$ cat config.mk
export PLATFORM = asap7
export DESIGN_NAME = sprite_blitter
export DESIGN_NICKNAME = d
export VERILOG_FILES = /design/src/rtl/blit_pkg.sv /design/src/rtl/sprite_row_shifter.sv /design/src/rtl/sprite_blitter.sv
export SDC_FILE = /design/constraint.sdc
export NUM_CORES = 1
export LEC_CHECK = 0
export BUFFER_PORTS_ARGS = -buffer_cell BUFx2_ASAP7_75t_R
export CAP_MARGIN = 10
export CORE_MARGIN = 1
export CORE_UTILIZATION = 43
export CORNER = WC
export DETAILED_ROUTE_END_ITERATION = 10
export PLACE_DENSITY = 0.65
export SLEW_MARGIN = 40
export SYNTH_ARGS = -nofsm -noshare
export SYNTH_HDL_FRONTEND = slang
export SYNTH_SLANG_ARGS = --single-unit
$ cat constraint.sdc
# times in ps, capacitances in fF
create_clock -name clk -period 860 [get_ports clk]
set_input_delay 129 -clock clk [delete_from_list [all_inputs] [get_ports clk]]
set_output_delay 129 -clock clk [all_outputs]
set_load 1 [all_outputs]
$ cat src/rtl/blit_pkg.sv
// Shared geometry, screen widths and FSM state
// encoding for the ring sprite blitter.
package blit_pkg;

  localparam int ROWS   = 66;
  localparam int COLS   = 59;
  localparam int ADDR_W = 7;
  localparam int X_W    = 10;
  localparam int Y_W    = 10;
  localparam int COL_W  = $clog2(COLS);

  typedef enum logic [2:0] {
    IDLE,
    FETCH,
    LOAD,
    EMIT,
    FINISH
  } state_t;

endpackage

$ cat src/rtl/sprite_row_shifter.sv
// Holds one sprite row, presents the leftmost pixel
// and flags when the last column is on the output.
module sprite_row_shifter
  import blit_pkg::*;
(
  input  logic            clk,
  input  logic            rst_n,
  input  logic            load,
  input  logic            advance,
  input  logic [COLS-1:0] row_bits,
  output logic            bit_out,
  output logic            last
);

  logic [COLS-1:0]  sr;
  logic [COL_W-1:0] col;

  always_ff @(posedge clk or negedge rst_n) begin
    if (!rst_n) begin
      sr  <= '0;
      col <= '0;
    end else if (load) begin
      sr  <= row_bits;
      col <= '0;
    end else if (advance) begin
      sr  <= {sr[COLS-2:0], 1'b0};
      col <= col + 1'b1;
    end
  end

  assign bit_out = sr[COLS-1];
  assign last    = (col == COL_W'(COLS - 1));

endmodule

$ cat src/rtl/sprite_blitter.sv
// Streams a ROM-resident sprite to the framebuffer
// one pixel per valid/ready handshake.
module sprite_blitter
  import blit_pkg::*;
(
  input  logic              clk,
  input  logic              rst_n,
  input  logic              start,
  input  logic [X_W-1:0]    start_x,
  input  logic [Y_W-1:0]    start_y,
  output logic              busy,
  output logic              done,
  output logic [ADDR_W-1:0] rom_addr,
  input  logic [COLS-1:0]   rom_data,
  output logic              pix_valid,
  input  logic              pix_ready,
  output logic [X_W-1:0]    pix_x,
  output logic [Y_W-1:0]    pix_y,
  output logic              pix_on
);

  state_t state, state_nxt;

  logic [ADDR_W-1:0] row;
  logic [X_W-1:0]    base_x;
  logic [Y_W-1:0]    base_y;
  logic              load, advance;
  logic              last_col, last_row;
  logic              xfer, accept, row_end;

  assign xfer     = pix_valid & pix_ready;
  assign accept   = (state == IDLE) & start;
  assign last_row = (row == ADDR_W'(ROWS - 1));
  assign row_end  = (state == EMIT) & xfer & last_col;

  always_ff @(posedge clk or negedge rst_n) begin
    if (!rst_n) state <= IDLE;
    else        state <= state_nxt;
  end

  always_comb begin
    state_nxt = state;
    load      = 1'b0;
    advance   = 1'b0;
    busy      = 1'b0;
    done      = 1'b0;
    unique case (state)
      IDLE: begin
        if (start) state_nxt = FETCH;
      end
      FETCH: begin
        busy      = 1'b1;
        state_nxt = LOAD;
      end
      LOAD: begin
        busy      = 1'b1;
        load      = 1'b1;
        state_nxt = EMIT;
      end
      EMIT: begin
        busy = 1'b1;
        if (xfer) begin
          if (!last_col)     advance   = 1'b1;
          else if (last_row) state_nxt = FINISH;
          else               state_nxt = FETCH;
        end
      end
      FINISH: begin
        done      = 1'b1;
        state_nxt = IDLE;
      end
      default: state_nxt = IDLE;
    endcase
  end

  // Address is set on entry to FETCH so a
  // registered ROM has its row ready for LOAD.
  always_ff @(posedge clk or negedge rst_n) begin
    if (!rst_n) begin
      row       <= '0;
      base_x    <= '0;
      base_y    <= '0;
      rom_addr  <= '0;
      pix_x     <= '0;
      pix_y     <= '0;
      pix_valid <= 1'b0;
    end else begin
      if (accept) begin
        base_x   <= start_x;
        base_y   <= start_y;
        row      <= '0;
        rom_addr <= '0;
      end
      if (load) begin
        pix_x     <= base_x;
        pix_y     <= base_y + Y_W'(row);
        pix_valid <= 1'b1;
      end
      if (advance) pix_x <= pix_x + 1'b1;
      if (row_end) begin
        pix_valid <= 1'b0;
        if (!last_row) begin
          row      <= row + 1'b1;
          rom_addr <= row + 1'b1;
        end
      end
    end
  end

  sprite_row_shifter u_shift (
    .clk      (clk),
    .rst_n    (rst_n),
    .load     (load),
    .advance  (advance),
    .row_bits (rom_data),
    .bit_out  (pix_on),
    .last     (last_col)
  );

endmodule

==> tab_implementation.tex, run 1 <==
\begin{tabular}{lr}
\hline
Metric & Value \\
\hline
\multicolumn{2}{l}{\textbf{Critical path}} \\
Worst flop-to-flop path endpoint & pix\_y[6] \\
Setup crit end kind & flop \\
R2r worst-path depth & 8 \\
Setup slack on the worst flop-to-flop path & 304 ps \\
Launch instance of the worst register-to-register path & row[0] \\
Highest fanout seen on the critical path & 10 \\
Critical Path RT & 949 ps \\
Worst setup path end & pix\_y[6] \\
CP Launch Point & row[0] \\
Nature of the critical path startpoint & flop \\
Critical path class & reg2reg \\
Endpoint arrival time on the critical path & 645 ps \\
\multicolumn{2}{l}{\textbf{Timing}} \\
Final Hold Violating Endpoints & 0 \\
Portion of the clock cycle consumed by the worst path in the final layout & 64.67\% \\
Clk\_skew & 8.954 ps \\
Final count of negative-setup-slack endpoints & 0 \\
Headroom to the max-slew limit & 46.47\% \\
Setup repair after global routing missed its margin & false \\
Upper clock frequency limit & 1.798 GHz \\
Setup TNS Final & 0 ps \\
Shortest period the worst path allows & 556.1 ps \\
Worst Tran Pin Value & 171.3 ps \\
Pins Over Slew Limit & 0 \\
\multicolumn{2}{l}{\textbf{Global routing}} \\
Wire length of the first global-routing pass & 2946 microns \\
Grt ovf & 0 \\
Pin count of the biggest net entering global routing & 65 \\
Global Route Usage Sum & 7.991\% \\
Via count of the first global-routing pass & 6088 \\
\multicolumn{2}{l}{\textbf{Finish}} \\
Layout overhead on the synthesized area & 20.60\% \\
Layout cell share with drive strength beyond 1 & 33.68\% \\
Finished Cell Area & 112.8 sq um \\
Diodes inserted & 0 \\
\# nets final & 932 \\
Non-filler instance count after layout & 969 \\
Commonest cells after routing, fill and taps aside & 123 x DFFASRHQNx1, 123 x TIEHIx1, 114 x BUFx2 \\
\multicolumn{2}{l}{\textbf{Clocking}} \\
Library cell used as clock root buffer & BUFx4 \\
Maximum level of the CTS H-tree & 4 \\
TritonCTS clock tree & done \\
Clock latency on the worst-skew pair & 124 ps \\
Inserted Clock Buffers & 17 \\
Post-CTS Resized & 0 \\
Post-CTS clock slew at the launch and capture registers of the worst setup and hold paths & 24 ps \\
Number of clock sinks seen by CTS & 123 \\
Clock buffer depth & 2 \\
\multicolumn{2}{l}{\textbf{Drt}} \\
Routed vias/inst & 6.607 \\
1st-pass router iterations & 4 \\
Total vias in the final route & 6402 \\
Post-route ant nets & 0 \\
DRT iter0 DRCs & 236 \\
Routed wire length & 1823 microns \\
DRC violation count after routing & 0 \\
WL/cell & 1.881 microns \\
\multicolumn{2}{l}{\textbf{Synth}} \\
Gate count after technology mapping & 622 \\
Library cells used by synthesis & 40 \\
Sequential cell area fraction in the yosys report & 49.87\% \\
Synthesis Warnings & 1 \\
Mean cell area of the mapped netlist & 0.1503 sq um \\
Mapped Area & 93.50 sq um \\
Register bit count reported by yosys & 123 \\
\multicolumn{2}{l}{\textbf{Floorplanning}} \\
Height of the die & 16.75 microns \\
Std-Cell Core Area & 214.2 sq um \\
Die width & 16.75 microns \\
Starting density of the core & 43.66\% \\
Area of the die & 280.4 sq um \\
I/O pin count & 114 \\
Standard-cell row count & 54 \\
\multicolumn{2}{l}{\textbf{Pwr}} \\
Pwr Density & 4072 mW/mm\^{}2 \\
Overall power & 0.4592 mW \\
Maximum ir drop on the vdd rail & 1.552 mV \\
Leakage Power & 1129 nW \\
\multicolumn{2}{l}{\textbf{Run status}} \\
Outcome & complete, no violations \\
\multicolumn{2}{l}{\textbf{Placement}} \\
HPWL after DPL & 1294 microns \\
Post-detailed-placement cell area & 107.1 sq um \\
Buffers added on ports & 113 \\
Cell total after placement & 934 \\
Weighted congestion at the end of routability-driven global placement & 0.5265 \\
\multicolumn{2}{l}{\textbf{Job}} \\
Max-capacitance violation count & 0 \\
\multicolumn{2}{l}{\textbf{Min path}} \\
Path type of the worst min-delay path & in2async \\
\hline
\end{tabular}
sequential cells by signal, summed over array words and instances, names as in the netlist:
name / cells
pix_valid: 1
pix_x: 10
pix_y: 10
u_shift.sr: 59
base_x: 10
state: 3
row: 7
rom_addr: 7
base_y: 10
u_shift.col: 6
synthesized netlist by cell type:
library cell	number	share of area, %
INVx1	103	4.8
AND5x1	1	0.12
AO21x1	43	4.0
OAI22x1	7	1.1
AO21x2	1	0.11
AND2x4	1	0.16
AOI211x1	2	0.37
INVx2	3	0.19
OR2x2	11	1.0
TIEHIx1	1	0.047
NAND2x2	3	0.47
MAJx2	5	0.70
AND4x1	2	0.22
AND2x6	1	0.19
OR4x1	4	0.44
BUFx12f	6	1.7
XNOR2x1	1	0.19
AO32x1	5	0.62
OA222x2	1	0.19
AO221x1	58	9.0
BUFx3	4	0.37
OAI21x1	11	1.4
AOI22x1	1	0.16
AND2x2	74	6.9
INVx3	1	0.078
OA21x2	10	1.1
AOI21x1	2	0.25
DFFASRHQNx1	123	50
OA211x2	4	0.50
BUFx6f	4	0.62
XNOR2x2	9	1.5
FAx1	1	0.22
NOR2x1	32	3.0
NAND2x1	15	1.4
BUFx2	27	2.1
OR3x1	20	1.9
BUFx4f	2	0.25
XOR2x2	6	1.0
AND3x1	15	1.4
OR5x1	2	0.25
worst max-delay path, stage by stage (launching register included):
cell         delay, ps
DFFASRHQNx1        147
NOR2x1              50
FAx1                55
MAJx2               59
MAJx2               46
MAJx2               45
MAJx2               44
XNOR2x2             44
OA21x2              29
cells by family (layout without fill, tap and decap cells):
group	after synthesis	in the layout	share of synthesized area (%)
DFF	123	123	49.87
AOI/OAI and AO/OA	145	145	18.82
and+or+nand+nor	181	181	17.46
buffers and inverters	150	267	10.12
adders and majority gates	6	6	0.9200
other	1	123	0.04678
xor gates and xnor gates	16	16	2.760
layout make-up:
cell class	instances	area [sq um]
fill	1138	101.4
timing repair buffer	128	10.47
tie	123	5.380
sequential	123	46.63
multi-input combinational	348	37.37
clock buffer	20	3.951
inverter	107	4.753
tap	108	3.149
clock inverter	12	1.064
metrics by stage:
| step | hold WS, ps | worst slack (ps) | utilization [%] |
|---|---|---|---|
| floorplan | 80.20 | 364.9 | - |
| global placement | 83.43 | 231.8 | 49.50 |
| global route | 14.83 | 290.7 | 52.66 |
| detailed placement | 85.36 | 310.5 | 50.03 |
| finish | 20.34 | 303.9 | 52.66 |
| CTS | 18.71 | 304.1 | 52.41 |
routing by layer:
| layer | track usage, % | wire (microns) |
|---|---|---|
| M2 | 18.71 | 708 |
| M3 | 15.69 | 896 |
| M4 | 2.684 | 152 |
| M5 | 2.247 | 66 |
| M6 | 0 | 0 |
| M7 | 0 | 0 |
worst min-delay path by stage:
stage	end	slack [ps]	cells past startpoint
after floorplan	rom_addr[0]	80	1
after global routing	u_shift.sr[31]	15	2
after detailed placement	pix_x[6]	85	1
after CTS	u_shift.sr[31]	19	2
final	u_shift.sr[33]	20	2
after global placement	rom_addr[0]	83	1
where the power goes:
part	internal, mW	total [mW]	switching (mW)
sequential	0.162	0.185	0.0226
clock	0.0802	0.138	0.0575
combinational	0.0738	0.137	0.0620
timing repair:
| item | in CTS | in global routing |
|---|---|---|
| hold endpoints to repair | 12 | 0 |
| hold buffers | 1 | 0 |
| setup buffers | 0 | 0 |
No activity file was read; power rests on OpenSTA's default activity.
==> run 2: changes to the inputs <==
==> constraint.sdc (replaced) <==
# times in ps, capacitances in fF
create_clock -name clk -period 560 [get_ports clk]
set_input_delay 84 -clock clk [delete_from_list [all_inputs] [get_ports clk]]
set_output_delay 84 -clock clk [all_outputs]
set_load 1 [all_outputs]
==> tab_implementation.tex, run 2 (same netlist as run 1, synthesis figures left out) <==
\begin{tabular}{lr}
\hline
Metric & Value \\
\hline
\multicolumn{2}{l}{\textbf{Critical path}} \\
Setup slack on the worst flop-to-flop path & 49 ps (-255 ps) \\
Critical path class & reg2reg \\
Sum of buffers and inverters on the critical path & 2 (+2) \\
Cell family contributing the most delay on the critical path & simple AND/OR/NAND/NOR gates \\
Setup crit end kind & flop \\
Cell with the largest stage delay on the worst path & DFFASRHQNx1 \\
Nature of the critical path startpoint & flop \\
Maximum cell stage delay along the critical path & 119 ps (-29 ps) \\
CP cell instances & INVx2, OR5x1, NOR2x1, BUFx5, AND2x2, AO221x1 \\
Worst flop-to-flop path endpoint & u\_shift.sr[22] \\
Endpoint arrival time on the critical path & 597 ps (-48 ps) \\
Highest fanout seen on the critical path & 36 (+26) \\
Launch instance of the worst register-to-register path & state[2] \\
Critical Path RT & 645 ps (-303 ps) \\
R2r worst-path depth & 6 (-2) \\
\multicolumn{2}{l}{\textbf{Floorplanning}} \\
Area of the die & 280.4 sq um (unchanged) \\
Std-Cell Core Area & 214.2 sq um (unchanged) \\
Starting density of the core & 43.66\% (unchanged) \\
Height of the die & 16.75 microns (unchanged) \\
I/O pin count & 114 (unchanged) \\
Standard-cell row count & 54 (unchanged) \\
Die width & 16.75 microns (unchanged) \\
\multicolumn{2}{l}{\textbf{Min path}} \\
Hold Startpoint & rom\_data[44] \\
Hold depth & 2 \\
Path type of the worst min-delay path & in2reg \\
Endpoint with the worst hold slack & u\_shift.sr[44] \\
\multicolumn{2}{l}{\textbf{Clocking}} \\
Maximum level of the CTS H-tree & 4 (unchanged) \\
Number of clock sinks seen by CTS & 123 (unchanged) \\
Inserted Clock Buffers & 17 (unchanged) \\
Post-CTS clock slew at the launch and capture registers of the worst setup and hold paths & 20 ps (-4 ps) \\
Library cell used as clock root buffer & BUFx4 \\
TritonCTS clock tree & done \\
Post-CTS Resized & 0 (unchanged) \\
Clock buffer depth & 2 (unchanged) \\
Clock latency on the worst-skew pair & 122 ps (about the same) \\
\multicolumn{2}{l}{\textbf{Timing}} \\
Setup repair after global routing missed its margin & false \\
Portion of the clock cycle consumed by the worst path in the final layout & 91.31\% (+27 points) \\
Clk\_skew & 8.029 ps (-0.9251 ps) \\
Final count of negative-setup-slack endpoints & 0 (unchanged) \\
Headroom to the max-slew limit & 46.83\% (+0.36 points) \\
Shortest period the worst path allows & 511.3 ps (-44.83 ps) \\
Pins Over Slew Limit & 0 (unchanged) \\
Setup TNS Final & 0 ps (unchanged) \\
Upper clock frequency limit & 1.956 GHz (+8.8\%) \\
Final Hold Violating Endpoints & 0 (unchanged) \\
Worst Tran Pin Value & 170.1 ps (-1.165 ps) \\
\multicolumn{2}{l}{\textbf{Placement}} \\
HPWL after DPL & 1290 microns (-0.33\%) \\
Weighted congestion at the end of routability-driven global placement & 0.5300 (+0.66\%) \\
Buffers added on ports & 113 (unchanged) \\
\multicolumn{2}{l}{\textbf{Finish}} \\
Most common cell after layout, fill and taps aside & BUFx2 \\
Fraction of the core area covered by cells at the end of the flow & 55.04\% (+2.4 points) \\
Diodes inserted & 0 (unchanged) \\
Layout overhead on the synthesized area & 26.07\% \\
Commonest cells after routing, fill and taps aside & 195 x BUFx2, 123 x DFFASRHQNx1, 123 x TIEHIx1 \\
Register name with the most flops & u\_shift.sr \\
Layout cell share with drive strength beyond 1 & 38.73\% (+5.1 points) \\
\# nets final & 1006 (+7.9\%) \\
Max FFs per register & 59 (unchanged) \\
\multicolumn{2}{l}{\textbf{Pwr}} \\
Maximum ir drop on the vdd rail & 1.809 mV (+17\%) \\
Pwr Density & 6100 mW/mm\^{}2 (+50\%) \\
Leakage Power & 1176 nW (+4.2\%) \\
\multicolumn{2}{l}{\textbf{Drt}} \\
WL/cell & 1.794 microns (-4.6\%) \\
DRC violation count after routing & 0 (unchanged) \\
Post-route ant nets & 0 (unchanged) \\
Total vias in the final route & 6664 (+4.1\%) \\
Routed vias/inst & 6.408 (-3.0\%) \\
Routed wire length & 1866 microns (+2.4\%) \\
DRT iter0 DRCs & 202 (-14\%) \\
1st-pass router iterations & 5 (+1) \\
\multicolumn{2}{l}{\textbf{Global routing}} \\
Global Route Usage Sum & 8.098\% (+0.11 points) \\
Pin count of the biggest net entering global routing & 78 (+20\%) \\
Via count of the first global-routing pass & 6408 (+5.3\%) \\
Wire length of the first global-routing pass & 2989 microns (+1.5\%) \\
Grt ovf & 0 (unchanged) \\
\multicolumn{2}{l}{\textbf{Run status}} \\
Outcome & complete, no violations \\
\multicolumn{2}{l}{\textbf{Job}} \\
Max-capacitance violation count & 0 (unchanged) \\
\hline
\end{tabular}
==> run 2: cell count changes in the layout (fill, tap and decap cells not counted) <==
cell / before / now
BUFx3: 6 / 2
INVx5: 2 / 0
BUFx4: 3 / 1
INVx4: 6 / 1
BUFx6f: 1 / 2
INVx6: 1 / 0
BUFx12f: 2 / 0
BUFx8: 1 / 2
BUFx2: 114 / 195
BUFx5: 1 / 2
BUFx10: 18 / 21
==> run 2: final cells by class <==
cell class	count	area [sq um]
clock buffers	25	4.811
clock inverters	4	0.3062
fillers	1113	96.27
inverters	107	4.753
multi-input cells	348	37.37
flip-flops and latches	123	46.63
well taps	108	3.149
tie cells	123	5.380
repair buffers	202	15.48
==> run 2: metal layers <==
metal  wire length (microns)  vias to the layer above  track usage [%]
M1                         -                     2545                -
M2                       713                     3702            18.05
M3                       940                      347            16.70
M4                       148                       70            2.350
M5                        65                        0            2.593
M6                         0                        0                0
M7                         0                        -                0
==> run 2: stage by stage <==
step / setup slack (ps) / area (sq um) / std cells / total power, mW / hold WS (ps)
after floorplan: 64.87 / 98.84 / 744 / 0.4619 / 55.75
after detailed placement: 57.70 / 106.7 / 935 / 0.4947 / 84.82
after global placement: 64.82 / 106.7 / 935 / 0.4906 / 85.27
final: 48.69 / 117.9 / 1040 / 0.7191 / 6.901
after CTS: 50.69 / 114.9 / 1006 / 0.7193 / 0.03056
after global routing: 33.98 / 117.9 / 1040 / 0.7462 / 0.07561
==> run 2: repair_timing <==
action	CTS	global route
hold buffers	42	32
endpoints found under the hold margin	108	50
setup buffers	0	0
endpoints found under the setup margin	0	0
==> run 2: where the power goes <==
group          switching, mW  internal (mW)
clock                 0.0784          0.140
sequential            0.0317          0.249
combinational          0.100          0.119
total                  0.210          0.508
==> run 2: worst max path at each step <==
stage,from,to,depth (start not counted)
3_5_place_dp,row[2],row[5],6
2_1_floorplan,row[0],pix_y[6],9
6_report,state[2],u_shift.sr[22],6
5_1_grt,row[2],row[5],6
4_1_cts,row[2],row[5],6
3_3_place_gp,row[1],pix_y[6],8
==> run 2: worst register-to-register path, delay by kind of cell (launching register included) <==
family	cells	stage delay, ps
AO/OA/AOI/OAI	1	31
AND/OR/NAND/NOR	3	217
buffers and inverters	2	109
flip-flops	1	118
